This design was run with a modified .lib file in place of the original IHP SG13G2 PDK's. Gate delays, capacitances and power were changed (see the excerpt below), so these are not the results of the original IHP SG13G2. The PDK's .lef, .gds and wire RC files are unchanged.

===== config.mk =====
export PLATFORM = ihp-sg13g2
export DESIGN_NAME = bcd_display_feeder
export DESIGN_NICKNAME = d
export VERILOG_FILES = /design/src/rtl/bcd_display_feeder.sv
export SDC_FILE = /design/constraint.sdc
export NUM_CORES = 1
export LEC_CHECK = 0
export ABC_AREA = 1
export BUFFER_PORTS_ARGS = -buffer_cell sg13g2_buf_2
export CAP_MARGIN = 20
export CORE_MARGIN = 22
export CORE_UTILIZATION = 35
export CTS_CLUSTER_SIZE = 8
export DETAILED_ROUTE_END_ITERATION = 7
export LIB_FILES = /design/modified/sg13g2_stdcell_typ_1p20V_25C.lib
export PLACE_DENSITY = 0.6
export SYNTH_ARGS = -nofsm -noshare
export SYNTH_HDL_FRONTEND = slang
export SYNTH_SLANG_ARGS = --single-unit

===== constraint.sdc =====
create_clock -name clk -period 0.9 [get_ports clk]
set_input_delay 0.045 -clock clk [delete_from_list [all_inputs] [get_ports clk]]
set_output_delay 0.045 -clock clk [all_outputs]
set_load 0.05 [all_outputs]

===== src/rtl/bcd_display_feeder.sv =====
// rtl/bcd_display_feeder.sv - sequential binary-to-BCD converter feeding the 4-digit seven-segment stage
`timescale 1ns/1ps
module bcd_display_feeder #(
    parameter int WIDTH         = 14,
    parameter bit BLANK_LEADING = 1'b1
) (
    input  logic             clk,
    input  logic             rst,
    input  logic             start,
    input  logic [WIDTH-1:0] bin,
    input  logic [3:0]       dp_sel,
    output logic             busy,
    output logic             done,
    output logic             overflow,
    output logic [15:0]      hexs,
    output logic [3:0]       points,
    output logic [3:0]       LEs
);

    typedef enum logic [1:0] {IDLE, SHIFT, LOAD} state_t;

    localparam logic [3:0] LES_RESET  = BLANK_LEADING ? 4'b1110 : 4'b0000;
    localparam logic [3:0] LAST_SHIFT = 4'(WIDTH - 1);

    state_t             state;
    state_t             state_nxt;
    logic [15+WIDTH:0]  sreg;
    logic [3:0]         cnt;
    logic [3:0]         dp_latched;
    logic               ovf_latched;
    logic               accept;
    logic               shifting;
    logic               loading;
    logic [15:0]        bcd_adj;
    logic [15:0]        bcd_res;
    logic [3:0]         les_res;

    always_ff @(posedge clk) begin
        if (rst) begin
            state <= IDLE;
        end else begin
            state <= state_nxt;
        end
    end

    always_comb begin
        state_nxt = state;
        case (state)
            IDLE:    if (start) state_nxt = SHIFT;
            SHIFT:   if (cnt == LAST_SHIFT) state_nxt = LOAD;
            LOAD:    state_nxt = IDLE;
            default: state_nxt = IDLE;
        endcase
    end

    always_comb begin
        busy     = (state != IDLE);
        accept   = (state == IDLE) && start;
        shifting = (state == SHIFT);
        loading  = (state == LOAD);
    end

    // Add-3 correction on every BCD nibble before the shift.
    always_comb begin
        bcd_adj = '0;
        for (int i = 0; i < 4; i++) begin
            if (sreg[WIDTH + 4*i +: 4] >= 4'd5) begin
                bcd_adj[4*i +: 4] = sreg[WIDTH + 4*i +: 4] + 4'd3;
            end else begin
                bcd_adj[4*i +: 4] = sreg[WIDTH + 4*i +: 4];
            end
        end
    end

    always_comb begin
        bcd_res = sreg[WIDTH +: 16];
        les_res = 4'b0000;
        if (ovf_latched) begin
            bcd_res = 16'hEEEE;
        end else if (BLANK_LEADING) begin
            les_res[3] = (bcd_res[15:12] == 4'd0);
            les_res[2] = les_res[3] && (bcd_res[11:8] == 4'd0);
            les_res[1] = les_res[2] && (bcd_res[7:4] == 4'd0);
        end
    end

    always_ff @(posedge clk) begin
        if (rst) begin
            sreg        <= '0;
            cnt         <= '0;
            dp_latched  <= '0;
            ovf_latched <= 1'b0;
            done        <= 1'b0;
            overflow    <= 1'b0;
            hexs        <= 16'h0000;
            points      <= 4'b0000;
            LEs         <= LES_RESET;
        end else begin
            done <= loading;
            if (accept) begin
                sreg        <= {16'h0000, bin};
                cnt         <= '0;
                dp_latched  <= dp_sel;
                ovf_latched <= (32'(bin) > 32'd9999);
            end else if (shifting) begin
                sreg <= {bcd_adj, sreg[WIDTH-1:0]} << 1;
                cnt  <= cnt + 4'd1;
            end
            // Result registers move together so the scanner never sees a mixed word.
            if (loading) begin
                hexs     <= bcd_res;
                LEs      <= les_res;
                points   <= dp_latched;
                overflow <= ovf_latched;
            end
        end
    end

endmodule


===== ihp-sg13g2_excerpts/config.mk =====
# Some lines of ihp-sg13g2/config.mk
# A value set with ?= is a default, which the design's own settings replace.
export DONT_USE_CELLS += \
sg13g2_lgcp_1 \
sg13g2_sighold \
sg13g2_slgcp_1 \
sg13g2_dfrbp_2
export MIN_ROUTING_LAYER    ?= Metal2
export MAX_ROUTING_LAYER    ?= Metal5

===== ihp-sg13g2_excerpts/tech.lef =====
# Some lines of ihp-sg13g2/lef/sg13g2_tech.lef
LAYER Metal1
  TYPE ROUTING ;
  DIRECTION HORIZONTAL ;
  PITCH 0.42 ;
  WIDTH 0.16 ;
END Metal1
LAYER Metal2
  TYPE ROUTING ;
  DIRECTION VERTICAL ;
  PITCH 0.48 ;
  WIDTH 0.20 ;
END Metal2
LAYER Metal3
  TYPE ROUTING ;
  DIRECTION HORIZONTAL ;
  PITCH 0.42 ;
  WIDTH 0.20 ;
END Metal3
LAYER Metal4
  TYPE ROUTING ;
  DIRECTION VERTICAL ;
  PITCH 0.48 ;
  WIDTH 0.20 ;
END Metal4
LAYER Metal5
  TYPE ROUTING ;
  DIRECTION HORIZONTAL ;
  PITCH 0.42 ;
  WIDTH 0.20 ;
END Metal5
# Some lines of ihp-sg13g2/lef/sg13g2_stdcell.lef
SITE CoreSite
  CLASS CORE ;
  SIZE 0.48 BY 3.78 ;
END CoreSite

===== ihp-sg13g2_excerpts/setRC.tcl =====
# Some lines of ihp-sg13g2/setRC.tcl
# Resistance in kohm and capacitance in pF, per um of wire. Final timing uses extracted values instead.
set_layer_rc -layer Metal2 -resistance 2.53519E-03 -capacitance 1.69121E-04
set_layer_rc -layer Metal3 -resistance 1.54329E-03 -capacitance 1.82832E-04
set_layer_rc -layer Metal4 -resistance 6.31424E-04 -capacitance 1.66454E-04
set_layer_rc -layer Metal5 -resistance 6.84051E-04 -capacitance 8.57431E-05
set_wire_rc -signal -resistance 2.07259E-03 -capacitance 1.73072E-04
set_wire_rc -clock -resistance 2.48603E-03 -capacitance 1.44812E-04

===== ihp-sg13g2_excerpts/modified/cells.lib =====
/* modified .lib: these are not the original PDK's values */
/* Excerpt of the modified library that the flow read. Cells: for some kinds of gate, the type with
   the most total area after synthesis of the first run. It also covers part of the worst setup path
   after layout of the first run. Some of that path's arcs have their delay table, with only the
   index points near the path's slews and loads. The other tables are samples, cut to their first
   index points. Everything else is left out. */
/* /design/modified/sg13g2_stdcell_typ_1p20V_25C.lib (modified) */
library (sg13g2_stdcell_typ_1p20V_25C) {
  delay_model : table_lookup;
  capacitive_load_unit (1,pf);
  leakage_power_unit : "1pW";
  time_unit : "1ns";
  voltage_unit : "1V";
  nom_voltage : 1.2;
  power_lut_template (POWER_7x7ds1) {
    variable_1 : input_transition_time;
    variable_2 : total_output_net_capacitance;
  }
  lu_table_template (TIMING_DELAY_7x7ds1) {
    variable_1 : input_net_transition;
    variable_2 : total_output_net_capacitance;
  }
  power_lut_template (passive_POWER_7x1ds1) {
    variable_1 : input_transition_time;
  }
  cell (sg13g2_a21oi_1) {
    area : 9.072;
    cell_leakage_power : 250.705;
    pin (Y) {
      direction : "output";
      function : "!((A1*A2)+B1)";
      timing () {
        related_pin : "A1";
        timing_sense : negative_unate;
        timing_type : combinational;
        cell_rise (TIMING_DELAY_7x7ds1) {
          index_1 ("0.0186, 0.0966, 0.174");
          index_2 ("0.001, 0.0234");
          values ( \
            "0.0318989, 0.121518", \
            "0.0494005, 0.14359", \
            "0.0589809, 0.162147" \
          );
        }
      }
      internal_power () {
        related_pin : "B1";
        rise_power (POWER_7x7ds1) {
          index_1 ("0.0186, 0.0966, 0.174");
          index_2 ("0.001, 0.0234");
          values ( \
            "0.00238116, 0.00285625", \
            "0.00231805, 0.00259201", \
            "0.00248156, 0.00251073" \
          );
        }
      }
    }
    pin (A1) {
      direction : "input";
      capacitance : 0.00289336;
    }
    pin (A2) {
      direction : "input";
      capacitance : 0.00292751;
    }
    pin (B1) {
      direction : "input";
      capacitance : 0.00276316;
    }
  }
  cell (sg13g2_buf_1) {
    area : 7.2576;
    pin (X) {
      direction : "output";
      function : "A";
      timing () {
        related_pin : "A";
        timing_sense : positive_unate;
        timing_type : combinational;
        cell_fall (TIMING_DELAY_7x7ds1) {
          index_1 ("0.0186, 0.0966, 0.174, 0.3294");
          index_2 ("0.001, 0.0234");
          values ( \
            "0.0674538, 0.1381", \
            "0.109416, 0.181934", \
            "0.134939, 0.209234", \
            "0.169888, 0.249074" \
          );
        }
      }
    }
    pin (A) {
      direction : "input";
      capacitance : 0.00307821;
    }
  }
  cell (sg13g2_buf_2) {
    area : 9.072;
    pin (X) {
      direction : "output";
      function : "A";
      timing () {
        related_pin : "A";
        timing_sense : positive_unate;
        timing_type : combinational;
        cell_rise (TIMING_DELAY_7x7ds1) {
          index_1 ("0.0186, 0.0966");
          index_2 ("0.001, 0.0468");
          values ( \
            "0.0717674, 0.161539", \
            "0.119691, 0.210845" \
          );
        }
      }
    }
    pin (A) {
      direction : "input";
      capacitance : 0.00356219;
    }
  }
  cell (sg13g2_buf_8) {
    area : 23.5872;
    cell_leakage_power : 775.813;
    pin (X) {
      direction : "output";
      function : "A";
    }
    pin (A) {
      direction : "input";
      capacitance : 0.0116495;
    }
  }
  cell (sg13g2_dfrbpq_1) {
    area : 48.9888;
    cell_leakage_power : 796.405;
    pin (Q) {
      direction : "output";
      function : "IQ";
    }
    pin (CLK) {
      direction : "input";
      capacitance : 0.00288047;
      internal_power () {
        rise_power (passive_POWER_7x1ds1) {
          index_1 ("0.0186, 0.0966");
          values ( \
            "0.0102735, 0.00991427" \
          );
        }
      }
    }
    pin (D) {
      direction : "input";
      capacitance : 0.0014764;
    }
    pin (RESET_B) {
      direction : "input";
      capacitance : 0.00529013;
    }
    ff (IQ,IQN) {
      clear : "RESET_B'";
      clocked_on : "CLK";
      next_state : "D";
    }
  }
  cell (sg13g2_dfrbpq_2) {
    area : 50.8032;
    pin (Q) {
      direction : "output";
      function : "IQ";
      timing () {
        related_pin : "CLK";
        timing_sense : non_unate;
        timing_type : rising_edge;
        cell_rise (TIMING_DELAY_7x7ds1) {
          index_1 ("0.0186, 0.0966");
          index_2 ("0.001, 0.0468");
          values ( \
            "0.165804, 0.236853", \
            "0.202978, 0.274017" \
          );
        }
      }
    }
    pin (CLK) {
      direction : "input";
      capacitance : 0.00289022;
    }
    pin (D) {
      direction : "input";
      capacitance : 0.00148021;
    }
    pin (RESET_B) {
      direction : "input";
      capacitance : 0.00533595;
    }
    ff (IQ,IQN) {
      clear : "RESET_B'";
      clocked_on : "CLK";
      next_state : "D";
    }
  }
  cell (sg13g2_inv_1) {
    area : 5.4432;
    cell_leakage_power : 70.5636;
    pin (Y) {
      direction : "output";
      function : "!(A)";
      timing () {
        related_pin : "A";
        timing_sense : negative_unate;
        timing_type : combinational;
        cell_rise (TIMING_DELAY_7x7ds1) {
          index_1 ("0.0186, 0.0966, 0.174");
          index_2 ("0.001, 0.0234, 0.039");
          values ( \
            "0.0234438, 0.0967825, 0.146076", \
            "0.0454101, 0.145212, 0.19647", \
            "0.0563836, 0.183574, 0.24081" \
          );
        }
      }
    }
    pin (A) {
      direction : "input";
      capacitance : 0.00332624;
    }
  }
  cell (sg13g2_nand2_1) {
    area : 7.2576;
    cell_leakage_power : 130.805;
    pin (Y) {
      direction : "output";
      function : "!(A*B)";
      internal_power () {
        related_pin : "B";
        rise_power (POWER_7x7ds1) {
          index_1 ("0.0186, 0.0966");
          index_2 ("0.001, 0.0234");
          values ( \
            "0.00159206, 0.00171248", \
            "0.00146756, 0.00160138" \
          );
        }
      }
    }
    pin (A) {
      direction : "input";
      capacitance : 0.00285707;
    }
    pin (B) {
      direction : "input";
      capacitance : 0.00294834;
    }
  }
  cell (sg13g2_nand2_2) {
    area : 10.8864;
    pin (Y) {
      direction : "output";
      function : "!(A*B)";
      timing () {
        related_pin : "A";
        timing_sense : negative_unate;
        timing_type : combinational;
        cell_fall (TIMING_DELAY_7x7ds1) {
          index_1 ("0.0186, 0.0966");
          index_2 ("0.001, 0.0468, 0.078, 0.1296");
          values ( \
            "0.0208192, 0.0963652, 0.146239, 0.228675", \
            "0.0364982, 0.127414, 0.177893, 0.260456" \
          );
        }
      }
    }
    pin (A) {
      direction : "input";
      capacitance : 0.0055357;
    }
    pin (B) {
      direction : "input";
      capacitance : 0.005656;
    }
  }
  cell (sg13g2_nor2_1) {
    area : 7.2576;
    cell_leakage_power : 145.945;
    pin (Y) {
      direction : "output";
      function : "!(A+B)";
    }
    pin (A) {
      direction : "input";
      capacitance : 0.00413532;
    }
    pin (B) {
      direction : "input";
      capacitance : 0.00396992;
    }
  }
  cell (sg13g2_nor2_2) {
    area : 10.8864;
    pin (Y) {
      direction : "output";
      function : "!(A+B)";
      timing () {
        related_pin : "B";
        timing_sense : negative_unate;
        timing_type : combinational;
        cell_rise (TIMING_DELAY_7x7ds1) {
          index_1 ("0.0186, 0.0966");
          index_2 ("0.001, 0.0234, 0.039");
          values ( \
            "0.028576, 0.0913718, 0.133377", \
            "0.0474581, 0.122583, 0.165531" \
          );
        }
      }
    }
    pin (A) {
      direction : "input";
      capacitance : 0.00789252;
    }
    pin (B) {
      direction : "input";
      capacitance : 0.00762188;
    }
  }
  cell (sg13g2_o21ai_1) {
    area : 9.072;
    cell_leakage_power : 162.099;
    pin (Y) {
      direction : "output";
      function : "!((A1+A2)*B1)";
      timing () {
        related_pin : "A1";
        timing_sense : negative_unate;
        timing_type : combinational;
        cell_rise (TIMING_DELAY_7x7ds1) {
          index_1 ("0.0186, 0.0966, 0.174");
          index_2 ("0.001, 0.0234, 0.039");
          values ( \
            "0.0641678, 0.214682, 0.317745", \
            "0.0915344, 0.245791, 0.349125", \
            "0.109329, 0.272414, 0.376127" \
          );
        }
      }
    }
    pin (A1) {
      direction : "input";
      capacitance : 0.00364127;
    }
    pin (A2) {
      direction : "input";
      capacitance : 0.00360785;
    }
    pin (B1) {
      direction : "input";
      capacitance : 0.0034664;
    }
  }
  cell (sg13g2_tiehi) {
    area : 7.2576;
    cell_leakage_power : 95.2284;
    pin (L_HI) {
      direction : "output";
      function : "1";
    }
  }
  cell (sg13g2_xnor2_1) {
    area : 14.5152;
    cell_leakage_power : 210.348;
    pin (Y) {
      direction : "output";
      function : "!(A^B)";
      timing () {
        related_pin : "A";
        timing_sense : non_unate;
        timing_type : combinational;
        cell_rise (TIMING_DELAY_7x7ds1) {
          index_1 ("0.0186, 0.0966");
          index_2 ("0.001, 0.0234, 0.039");
          values ( \
            "0.0451488, 0.154724, 0.229368", \
            "0.0680084, 0.181424, 0.25637" \
          );
        }
      }
    }
    pin (A) {
      direction : "input";
      capacitance : 0.00640884;
    }
    pin (B) {
      direction : "input";
      capacitance : 0.00580067;
    }
  }
}

The following results are with the modified .lib, not the original.
# Word level (Yosys, flattened, before mapping)
# Index checks and enable logic that the tools add are counted.
# word_totals
wordCells,48
input_bits,21
ff_bits,66
# classes
addsub,5
muxes,11
eq_ne,5
n_reduce_logical,11
magnitude_cmp,5
# op_table
cell,count
$mux W14,2
$ge A4 B3 Y1 const B,4
$mux W16,1
$gt A14 B14 Y1 const B,1
$add A4 B2 Y4 const B,3
$logic_not A4 Y1,3
$mux W4,3
$mux W3,2
$add A4 B1 Y4 const B,1
$eq A4 B4 Y1 const B,1
$mux W2,2
$pmux W2 S2,1
$reduce_bool A2 Y1,2
$add A3 B2 Y3 const B,1
$logic_and A1 B1 Y1,3
$eq A2 B1 Y1 const B,1
$eq A2 B2 Y1 const B,1
$logic_not A2 Y1,1
$ne A2 B1 Y1 const B,1
$ne A2 B2 Y1 const B,1
$reduce_and A2 Y1,1
$reduce_or A2 Y1,1

# Logic depth before layout (Yosys ltp)
# Gate-level depths: netlist of the first run.
# depth
ltp_word,4
mapped_depth,8

# Least setup slack after synthesis of the first run
# No wires, ideal clock.
# synth_path
kind,reg2reg
start,register state[1]
end,register sreg[25]
arrival_ns,0.655
required_ns,0.777
setup_ns,0.123
path_slack_ns,0.122
path_stages_with_launch,6
period_less_slack_ns,0.778
path_buffers,1
cell_sequence,dfrbpq_1 nor2_2 nand2_2 nand2_2 buf_8 nor3_2
# synth_between
elab_chain_len,3
# synth_rtl
element,line_no,text
start: declaration,25,state_t state;
start signal: assignment,42,state <= state_nxt;
$logic_not A2 Y1,58,accept = (state == IDLE) && start;
$logic_and A1 B1 Y1,58,
$reduce_or A2 Y1 (no line),--,
end signal: assignment,101,"sreg <= {16'h0000, bin};"
end signal: assignment,106,"sreg <= {bcd_adj, sreg[WIDTH-1:0]} << 1;"
end: declaration,27,logic [15+WIDTH:0] sreg;
# Several ways; a longest one is shown, not always the timed one.
# A chain may end at the register's enable or synchronous reset.

# Worst setup path after layout of the first run
# layout_path
start,register state[0]
end,register state[1]
# layout_between
elab_chain_len,3
# layout_rtl
element,line_no,text
$eq A2 B1 Y1 / $logic_not A2 Y1 (equally long branches),48,case (state)
$ne A2 B1 Y1 (no line) / $ne A2 B2 Y1 (equally long branches),--,
$reduce_and A2 Y1 (no line),--,
# Several ways; a longest one is shown, not always the timed one.

# The excerpt's cells in the synthesized netlist of the first run
# synth_cell_usage
cell_type,count,area_um2
dfrbpq_1,66,3233.3
nand2_1,99,718.5
a21oi_1,67,607.8
inv_1,35,190.5
o21ai_1,20,181.4
nor2_1,18,130.6
buf_8,4,94.3
xnor2_1,4,58.1
buf_2,5,45.4
nand2_2,4,43.5
nor2_2,3,32.7
buf_1,4,29.0
tiehi,1,7.3
types not in the excerpt (14),52,547.8
total,382,5920.2

# Cell delays on the worst setup path of the routed design of the first run
# Loads are pin plus wire capacitance. Wire resistance can move a delay away from a plain table lookup.
# layout_launch
kind,reg2reg
launch_clk_at_ns,0.5009
# layout_arcs
cell_type,arc,edge_in_out,input_wire_delay_ns,input_transition_ns,fanout,output_load_pF,cell_delay_ns,t_out_ns
dfrbpq_2,CLK->Q,rise->rise,0.0000,0.0485,3,0.0198,0.2090,0.7099
buf_2,A->X,rise->rise,0.0002,0.0519,2,0.0100,0.1100,0.8202
nand2_2,A->Y,rise->fall,0.0000,0.0418,6,0.0740,0.1481,0.9683
buf_1,A->X,fall->fall,0.0006,0.1683,1,0.0096,0.1616,1.1304
nor2_2,B->Y,fall->rise,0.0001,0.0544,6,0.0351,0.1370,1.2675
nor2b_1,B_N->Y,rise->rise,0.0005,0.1468,1,0.0047,0.1296,1.3977
# layout_path_end
arrival_ns,1.3977
required_ns,1.2787
path_slack_ns,-0.1190

The following results are with the modified .lib, not the original.
==> results of run 1 <==
per-layer routing:
metal   global-route usage  wire length, um  share of wire  vias to the layer above
Metal3             0.08792             5155           0.41                       47
Metal1                   -                -              -                     1623
Metal2              0.1457             7146           0.57                     1291
Metal5                   0                8        0.00064                        -
Metal4           0.0008947              196          0.016                        2
logic make-up after synthesis:
| family | Yosys count | synth area share |
|---|---|---|
| and+or+nand+nor | 162 | 0.2253 |
| AOI/OAI and AO/OA | 92 | 0.1428 |
| DFF | 66 | 0.5461 |
| buffers and inverters | 56 | 0.07355 |
| xor gates and xnor gates | 4 | 0.009807 |
| other | 2 | 0.002452 |
report_power, final:
group | internal (mW) | switching [mW]
combinational | 0.324 | 0.458
sequential | 3.80 | 0.0601
clock | 1.18 | 0.973
total | 5.30 | 1.49
final timing paths:
path / from / end / slack, ps / cells past startpoint
max: state[0] / state[1] / -120 / 5
min: bin[0] / sreg[0] / 190 / 4
max reg2reg: state[0] / state[1] / -120 / 5
min reg2reg: sreg[1] / sreg[1] / 270 / 2
final cells by class:
type                    instances  share of cell area
flip-flops and latches         66              0.3644
multi-input cells             258              0.2750
repair buffers                119              0.2216
clock buffers                  31             0.05479
tie cells                      67             0.05399
inverters                      42             0.03022
Yosys cell counts (all sizes together):
cell,number
a21o,1
a21oi,67
a22oi,4
buf,14
dfrbpq,66
inv,42
nand2,103
nand2b,6
nand3,15
nand3b,1
nand4,6
nor2,21
nor2b,3
nor3,7
o21ai,20
tiehi,1
tielo,1
xnor2,4
state kept, by name, summed over array words and instances (netlist names):
signal	count
sreg	30
hexs	16
cnt	4
points	4
overflow	1
done	1
state	2
dp_latched	4
LEs	3
ovf_latched	1
repair_timing:
item,4_1_cts,5_1_grt
endpoints found under the setup margin,38,90
hold endpoints to repair,49,0
resized for setup,102,67
hold buffers,20,0
cloned,0,0
pin swaps,6,10
setup buffers,18,3
worst reg2reg max path, stage by stage, from the launching register on:
cell,delay (ps)
dfrbpq_2,210
buf_2,110
nand2_2,150
buf_1,160
nor2_2,140
nor2b_1,130
metrics by stage:
step                      std cells  hold slack [ps]  setup WS [ps]    util  cell area (sq um)
after floorplan                 447            98.76          122.2       -               6392
after global placement          512            215.4         -42.75  0.4247               7074
after detailed placement        512            217.2         -54.81  0.4247               7074
after CTS                       581            173.1         -138.7  0.5141               8562
after global routing            583            162.1         -183.3  0.5407               9007
final                           583            192.2         -119.0  0.5407               9007
==> key figures, run 1 <==
Floorplan
  • Core area: 16660 sq um
  • Die Span X: between 150 and 200 um
  • Die outline height: 174.1 um
  • # IOs: 48
  • Starting density of the core: 0.3554
  • N_taps: 0
  • Die area: about 30000 sq um
  • # rows: 34

STA
  • Final worst slack: -119.0 ps
  • Max-fanout violation count: 1
  • Final hold vios: 0
  • Worst slew pin tran: approximately 310 ps
  • Peak Freq: ~980 MHz
  • Skew final: between 5 and 6 ps
  • Max-slew headroom: 0.8776
  • Final setup viols: 59
  • Unrepaired setup endpoints after global routing: true
  • Pins Over Slew Limit: 0
  • Setup TNS: -2569 ps
  • Final min period: 1019 ps
  • Final period utilization: 1.132

GRT
  • GRT overflow: 0
  • Vias in the first global route: around 3100
  • Gr usage total: 0.05688
  • Initial antenna violation count: 0
  • Global-route wire length before repair: 19480 um
  • Largest net degree at the start of global routing: 17

Critical path
  • Critical Path AT: ~1400 ps
  • Buf/Inv on CP: 2
  • Critical setup path kind: reg2reg
  • Crit path largest cell delay: 210 ps
  • Crit end category: flop
  • Crit Path Max Fanout: 6
  • CP required: 1280 ps
  • Critical-path cell list: buf_2, nand2_2, buf_1, nor2_2, nor2b_1
  • CP delay by family, top: simple AND/OR/NAND/NOR gates
  • Crit start category: flop
  • Slowest CP cell: dfrbpq_2

Placement
  • Post-DP HPWL: about 8700 um
  • Routability congestion estimate: 0.5209
  • Buffers on Ports: 46

CTS
  • Root buffer cell: buf_4
  • Total CTS buffers: 17
  • Clock Latency Late Sink: 510 ps
  • Clk sinks: 66
  • CTS Buffer Depth: 2
  • CTS clk-pin slew, worst paths: 50 ps
  • CTS tree: done
  • Htree depth: 4

Synthesis
  • Post-synthesis sequential area ratio: 0.5461
  • Synth Instances: approximately 380
  • Top cell type's share of synthesized area: 0.5461
  • Synthesis Warnings: 1
  • Register bit total from synthesis: 66
  • Distinct cells, synth: 27
  • Synth area leaders: dfrbpq_1 (55%), nand2_1 (12%), a21oi_1 (10%)
  • Avg Inst Size Synth: 15.50 sq um
  • Largest area contributor in the netlist: dfrbpq_1
  • Synth Cell Area: 5920 sq um

Final layout
  • Area of the multi-input gates: 2477 sq um
  • Antenna cells: 0
  • P&R area growth vs syn: 52.13%
  • Final-layout fill cell count: 926
  • Sequential cell area: 3282 sq um
  • Nets@finish: 592
  • Commonest non-fill, non-tap cell in the layout: nand2_1
  • Most frequent cells in the layout: nand2_1 (69), tiehi (66), buf_8 (57), a21oi_1 (47), dfrbpq_1 (39)
  • Ratio of cells with drive above 1 in the final layout: 0.3448

Min path
  • Hold Path Class: in2reg

Routing
  • Vias per cell: 5.082
  • Detailed router's first-iteration violation count: 103
  • DRC violations left: 0
  • Average wire per standard cell: 21.45 um
  • TritonRoute pass-1 iters: 4
  • Final wirelength: 12510 um
  • Final antenna-violating net count: 0
  • Vias: 2963

Pwr
  • Final Power: 6.795 mW
  • Leak Pwr: 870.5 nW
  • VDD IR max: 14.15 mV
  • Pwr/cell area: 754.4 nW/um^2

Run
  • MaxCap Viol Count: 0

Run status
  • Violated checks: max-fanout violations, negative setup slack
  • Status: finished with violations
Power figures use the tool's default switching activity.
==> inputs of run 2 (changes only) <==
--- a/config.mk
+++ b/config.mk
@@ -8,12 +8,14 @@
 export ABC_AREA = 1
 export BUFFER_PORTS_ARGS = -buffer_cell sg13g2_buf_2
 export CAP_MARGIN = 20
+export CELL_PAD_IN_SITES_DETAIL_PLACEMENT = 1
+export CELL_PAD_IN_SITES_GLOBAL_PLACEMENT = 2
 export CORE_MARGIN = 22
 export CORE_UTILIZATION = 35
 export CTS_CLUSTER_SIZE = 8
 export DETAILED_ROUTE_END_ITERATION = 7
 export LIB_FILES = /design/modified/sg13g2_stdcell_typ_1p20V_25C.lib
-export PLACE_DENSITY = 0.6
+export PLACE_DENSITY = 0.83
 export SYNTH_ARGS = -nofsm -noshare
 export SYNTH_HDL_FRONTEND = slang
 export SYNTH_SLANG_ARGS = --single-unit
The following results are with the modified .lib, not the original.
==> key figures, run 2 (synthesis results as in run 1) <==
CTS
  • Clk sinks: 66 (unchanged)
  • Root buffer cell: buf_4
  • Htree depth: 4 (unchanged)
  • Clock Latency Late Sink: 510 ps (about the same)
  • CTS tree: done
  • CTS Buffer Depth: 2 (unchanged)
  • Total CTS buffers: 17 (unchanged)
  • CTS clk-pin slew, worst paths: 50 ps (about the same)

STA
  • Final setup viols: 65 (+10%)
  • Max-slew headroom: 0.8786 (+0.0009930)
  • Pins Over Slew Limit: 0 (unchanged)
  • Final hold vios: 0 (unchanged)
  • Final min period: 1040 ps (+21.15 ps)
  • Max-fanout violation count: 1 (unchanged)
  • Unrepaired setup endpoints after global routing: true
  • Skew final: 9.511 ps (+3.752 ps)
  • Final period utilization: 1.156 (+0.02350)
  • Final worst slack: -140.2 ps (-21.15 ps)
  • Peak Freq: 961.4 MHz (-2.0%)
  • Worst slew pin tran: 304.3 ps (-2.488 ps)

GRT
  • GRT overflow: 0 (unchanged)
  • Initial antenna violation count: 0 (unchanged)
  • Vias in the first global route: 3338 (+7.9%)
  • Gr usage total: 0.06254 (+0.005659)
  • Global-route wire length before repair: 21640 um (+11%)
  • Largest net degree at the start of global routing: 17 (unchanged)

Floorplan
  • Die Span X: 174.1 um (unchanged)
  • Core area: 16660 sq um (unchanged)
  • Starting density of the core: 0.3554 (unchanged)
  • # IOs: 48 (unchanged)
  • Die outline height: 174.1 um (unchanged)
  • Die area: 30300 sq um (unchanged)
  • N_taps: 0 (unchanged)
  • # rows: 34 (unchanged)

Routing
  • DRC violations left: 0 (unchanged)
  • Vias: 3012 (+1.7%)
  • Average wire per standard cell: 23.05 um (+7.5%)
  • Final wirelength: 13670 um (+9.3%)
  • Detailed router's first-iteration violation count: 125 (+21%)
  • TritonRoute pass-1 iters: 4 (unchanged)
  • Vias per cell: 5.079 (about the same)
  • Final antenna-violating net count: 0 (unchanged)

Placement
  • Buffers on Ports: 46 (unchanged)
  • Post-DP HPWL: 9524 um (+9.1%)
  • Routability congestion estimate: 0.5031 (-3.4%)
  • Worst slack at placement: -24.06 ps (+30.75 ps)

Final layout
  • Antenna cells: 0 (unchanged)
  • Most frequent cells in the layout: nand2_1 (70), tiehi (66), buf_8 (55), buf_1 (50), a21oi_1 (40)
  • Biggest regs: sreg: 30 flops, hexs: 16 flops
  • Max FFs per register: 30 (unchanged)
  • Ratio of cells with drive above 1 in the final layout: 0.3524 (+0.007677)
  • Final core occ: 0.5439 (+0.003159)
  • Reg with most FFs: sreg
  • Final-layout fill cell count: 1115 (+20%)
  • Nets@finish: 602 (+1.7%)
  • Commonest non-fill, non-tap cell in the layout: nand2_1
  • P&R area growth vs syn: 53.02%

Critical path
  • Crit start category: flop
  • Critical setup path kind: reg2reg
  • Crit end category: flop
  • Crit Path Max Fanout: 8 (+2)
  • Critical Path AT: 1430 ps (+30 ps)
  • CP required: 1290 ps (about the same)

Pwr
  • Pwr/cell area: 754.1 nW/um^2 (about the same)
  • VDD IR max: 8.795 mV (-38%)
  • Leak Pwr: 772.1 nW (-11%)

Run
  • MaxCap Viol Count: 0 (unchanged)

Min path
  • Hold Path Class: in2reg

Run status
  • Status: finished with violations
  • Violated checks: max-fanout violations, negative setup slack
## run 2: cell types whose count changed in the layout (fill, tap and decap cells not counted), sizes merged
cell | previous run | this run
buf | 130 | 140
## run 2: critical path, cell delays in order (launching register included)
cell	delay [ps]
dfrbpq_2	230
buf_8	110
nand2_2	190
buf_8	190
buf_16	110
nand2_2	30
nand2_2	40
a21oi_2	40
## run 2: layout make-up
cell class	instances	area [sq um]	share of cell area
flip-flops and latches	66	3282	0.3623
clock buffers	31	493.5	0.05448
tie cells	67	486.3	0.05368
inverters	42	281.2	0.03104
multi-input cells	258	2508	0.2768
repair buffers	129	2009	0.2217
## run 2: report_power, final
group | switching [mW] | total, mW | internal, mW
Sequential | 0.0706 | 3.87 | 3.80
Combinational | 0.465 | 0.781 | 0.315
Clock | 1.00 | 2.18 | 1.18
## run 2: metrics by stage
| stage | hold WS (ps) | total power, mW | cell area, sq um | std cells | TNS [ps] |
|---|---|---|---|---|---|
| after global placement | 214.4 | 4.450 | 7033 | 512 | 0 |
| after detailed placement | 217.0 | 4.465 | 7033 | 512 | -290.1 |
| final | 202.4 | 6.832 | 9059 | 593 | -5274 |
| after floorplan | 98.76 | 4.256 | 6392 | 447 | 0 |
| after CTS | 180.2 | 6.839 | 8847 | 576 | -3411 |
| after global routing | 173.0 | 7.102 | 9059 | 593 | -8048 |
## run 2: timing repair
action	4_1_cts	5_1_grt
endpoints found under the setup margin	71	91
hold buffers	20	0
hold endpoints to repair	33	0
gates cloned	0	0
pin swaps	15	9
setup buffers	13	18
gates resized for setup	164	15
## run 2: path summary, 6_finish.rpt
| path | start | endpoint | slack, ps | cells past startpoint |
|---|---|---|---|---|
| worst max-delay path | state[0] | sreg[24] | -140 | 7 |
| worst max register to register | state[0] | sreg[24] | -140 | 7 |
| worst min register to register | sreg[7] | sreg[7] | 280 | 2 |
| worst min-delay path | dp_sel[1] | dp_latched[1] | 200 | 4 |
## run 2: per-layer routing
metal	share of wire	up-vias	global-route usage	routed length (um)
Metal5	0	-	0	0
Metal4	0.010	0	0	138
Metal3	0.41	25	0.09279	5599
Metal2	0.58	1351	0.1663	7932
Metal1	-	1636	-	-
==> inputs of run 3 (changes only) <==
--- a/config.mk
+++ b/config.mk
@@ -15,7 +15,8 @@
 export CTS_CLUSTER_SIZE = 8
 export DETAILED_ROUTE_END_ITERATION = 7
 export LIB_FILES = /design/modified/sg13g2_stdcell_typ_1p20V_25C.lib
-export PLACE_DENSITY = 0.83
+export PLACE_DENSITY_LB_ADDON = 0.08
+export REMOVE_ABC_BUFFERS = 1
 export SYNTH_ARGS = -nofsm -noshare
 export SYNTH_HDL_FRONTEND = slang
 export SYNTH_SLANG_ARGS = --single-unit
The following results are with the modified .lib, not the original.
==> key figures, run 3 (synthesis results as in run 1) <==
STA
  • Skew final: 3.637 ps (-5.873 ps)
  • Final period utilization: 1.150 (-0.005503)
  • Final hold vios: 0 (unchanged)
  • Setup TNS: -4452 ps (+821.9 ps)
  • Final min period: 1035 ps (-4.953 ps)
  • Final worst slack: -135.2 ps (+4.953 ps)
  • Max-slew headroom: 0.8761 (-0.002530)
  • Worst slew pin tran: 310.7 ps (+6.343 ps)
  • Unrepaired setup endpoints after global routing: true
  • Peak Freq: 966.0 MHz (+0.48%)
  • Pins Over Slew Limit: 0 (unchanged)
  • Final setup viols: 53 (-18%)
  • Max-fanout violation count: 1 (unchanged)

Pwr
  • Switching share of power: 0.2203 (-0.004794)
  • Switch Pwr: 1.485 mW (-3.4%)
  • Part of the power in combinational logic: 0.103 (-0.011)
  • Pint: 5.257 mW (-0.70%)
  • Leak Pwr: 783.0 nW (+1.4%)
  • Sequential share of power: 0.572 (+0.005)
  • VDD IR max: 31.38 mV (+260%)
  • Clock share of power: 0.325 (+0.006)
  • Pwr/cell area: 763.7 nW/um^2 (+1.3%)

CTS
  • CTS tree: done
  • Clock Latency Late Sink: 510 ps (about the same)
  • Htree depth: 4 (unchanged)
  • Clk sinks: 66 (unchanged)
  • CTS clk-pin slew, worst paths: 50 ps (about the same)
  • Root buffer cell: buf_4
  • Total CTS buffers: 17 (unchanged)
  • CTS Buffer Depth: 2 (unchanged)

GRT
  • Vias in the first global route: 3329 (-0.27%)
  • Initial antenna violation count: 0 (unchanged)
  • Gr usage total: 0.06134 (-0.001196)
  • Largest net degree at the start of global routing: 17 (unchanged)
  • Global-route wire length before repair: 21000 um (-3.0%)
  • GRT overflow: 0 (unchanged)

Final layout
  • Nets@finish: 614 (+2.0%)
  • Reg with most FFs: sreg
  • Biggest regs: sreg: 30 flops, hexs: 16 flops
  • Final core occ: 0.5301 (-0.01384)
  • Final Non-Filler Cells: 605 (+2.0%)
  • P&R area growth vs syn: 49.13%
  • Most frequent cells in the layout: nand2_1 (91), tiehi (66), a21oi_1 (62), buf_1 (59), buf_8 (55)
  • Max FFs per register: 30 (unchanged)
  • Ratio of cells with drive above 1 in the final layout: 0.2612 (-0.09129)
  • Commonest non-fill, non-tap cell in the layout: nand2_1
  • Antenna cells: 0 (unchanged)

Routing
  • Vias per cell: 4.929 (-3.0%)
  • Average wire per standard cell: 21.64 um (-6.1%)
  • TritonRoute pass-1 iters: 5 (+1)
  • Final wirelength: 13090 um (-4.2%)
  • Vias: 2982 (-1.0%)
  • Detailed router's first-iteration violation count: 78 (-38%)
  • DRC violations left: 0 (unchanged)
  • Final antenna-violating net count: 0 (unchanged)

Critical path
  • Critical Path AT: 1430 ps (about the same)
  • Crit path largest cell delay: 220 ps (about the same)
  • Worst-case reg-to-reg path depth: 8 (+1)
  • R2r startpoint: state[1]
  • Crit start category: flop
  • Critical-path cell list: buf_8, inv_8, nand2_2, buf_8, buf_2, nand2_1, nand2_1, a21oi_1
  • Reg2reg end: sreg[20]
  • Crit end category: flop
  • R2R Setup Slk: -140 ps (about the same)
  • Crit Path Max Fanout: 7 (-1)
  • Critical setup path kind: reg2reg
  • Worst setup path start: state[1]
  • CP required: 1300 ps (about the same)
  • CP delay by family, top: buffers and inverters
  • Slowest CP cell: dfrbpq_2
  • Buf/Inv on CP: 4 (+1)

Floorplan
  • N_taps: 0 (unchanged)
  • Core area: 16660 sq um (unchanged)
  • Starting density of the core: 0.3554 (unchanged)
  • Die outline height: 174.1 um (unchanged)
  • Die area: 30300 sq um (unchanged)
  • # rows: 34 (unchanged)
  • Die Span X: 174.1 um (unchanged)
  • # IOs: 48 (unchanged)

Placement
  • Buffers on Ports: 46 (unchanged)
  • Routability congestion estimate: 0.5202 (+3.4%)
  • # placed instances: 517 (+0.98%)
  • Post-DP HPWL: 9353 um (-1.8%)

Min path
  • Hold Crit Endpoint: sreg[0]
  • Hold Path Class: in2reg
  • Worst Min Path Start: bin[0]
  • Cells on Worst Hold Path: 4 (unchanged)

Run
  • MaxCap Viol Count: 0 (unchanged)

Run status
  • Status: finished with violations
  • Violated checks: max-fanout violations, negative setup slack
## run 3: layout make-up
| type | instances | area [sq um] |
|---|---|---|
| multi-input cells | 258 | 2301 |
| tie cells | 67 | 486.3 |
| repair buffers | 141 | 1992 |
| clock buffers | 31 | 493.5 |
| flip-flops and latches | 66 | 3282 |
| inverters | 42 | 274.0 |
| fillers | 1150 | 7827 |
## run 3: metrics by stage
step	total power [mW]	area (sq um)	hold slack, ps	setup slack, ps
after floorplan	4.213	6209	90.93	1.495
after global placement	4.464	7051	215.4	-32.03
after detailed placement	4.472	7051	217.4	-39.87
after CTS	6.781	8586	167.9	-146.3
after global routing	7.054	8829	171.0	-213.6
final	6.742	8829	195.4	-135.2
## run 3: worst min-delay path, stage by stage
cell and delay, ps:
dlygate4sd3_1 460, buf_2 100, nand2_1 30, nand2_1 30
## run 3: worst max-delay path by stage
stage                           to  slack, ps  depth (start not counted)
after floorplan             LEs[1]          1                          6
after global placement    overflow        -30                          5
after detailed placement  overflow        -40                          5
after CTS                     busy       -150                          3
after global routing          busy       -210                          3
final                     sreg[20]       -140                          8
## run 3: power groups by stage
stage,Combinational [mW],Clock (mW),Sequential [mW]
detailed placement,0.560,0,3.91
global route,0.778,2.41,3.86
floorplan,0.318,0,3.90
finish,0.694,2.19,3.86
CTS,0.656,2.27,3.86
global placement,0.553,0,3.91
## run 3: repair_timing
action | 4_1_cts | 5_1_grt
setup buffers | 25 | 14
gates resized for setup | 98 | 23
hold buffers | 20 | 0
endpoints found under the setup margin | 59 | 91
endpoints found under the hold margin | 37 | 0
pin swaps | 4 | 3
## run 3: metal layers
| layer | track usage | vias up | wire (um) |
|---|---|---|---|
| Metal4 | 0.001342 | 0 | 155 |
| Metal1 | - | 1662 | - |
| Metal5 | 0 | - | 0 |
| Metal2 | 0.1597 | 1293 | 7559 |
| Metal3 | 0.09257 | 27 | 5378 |
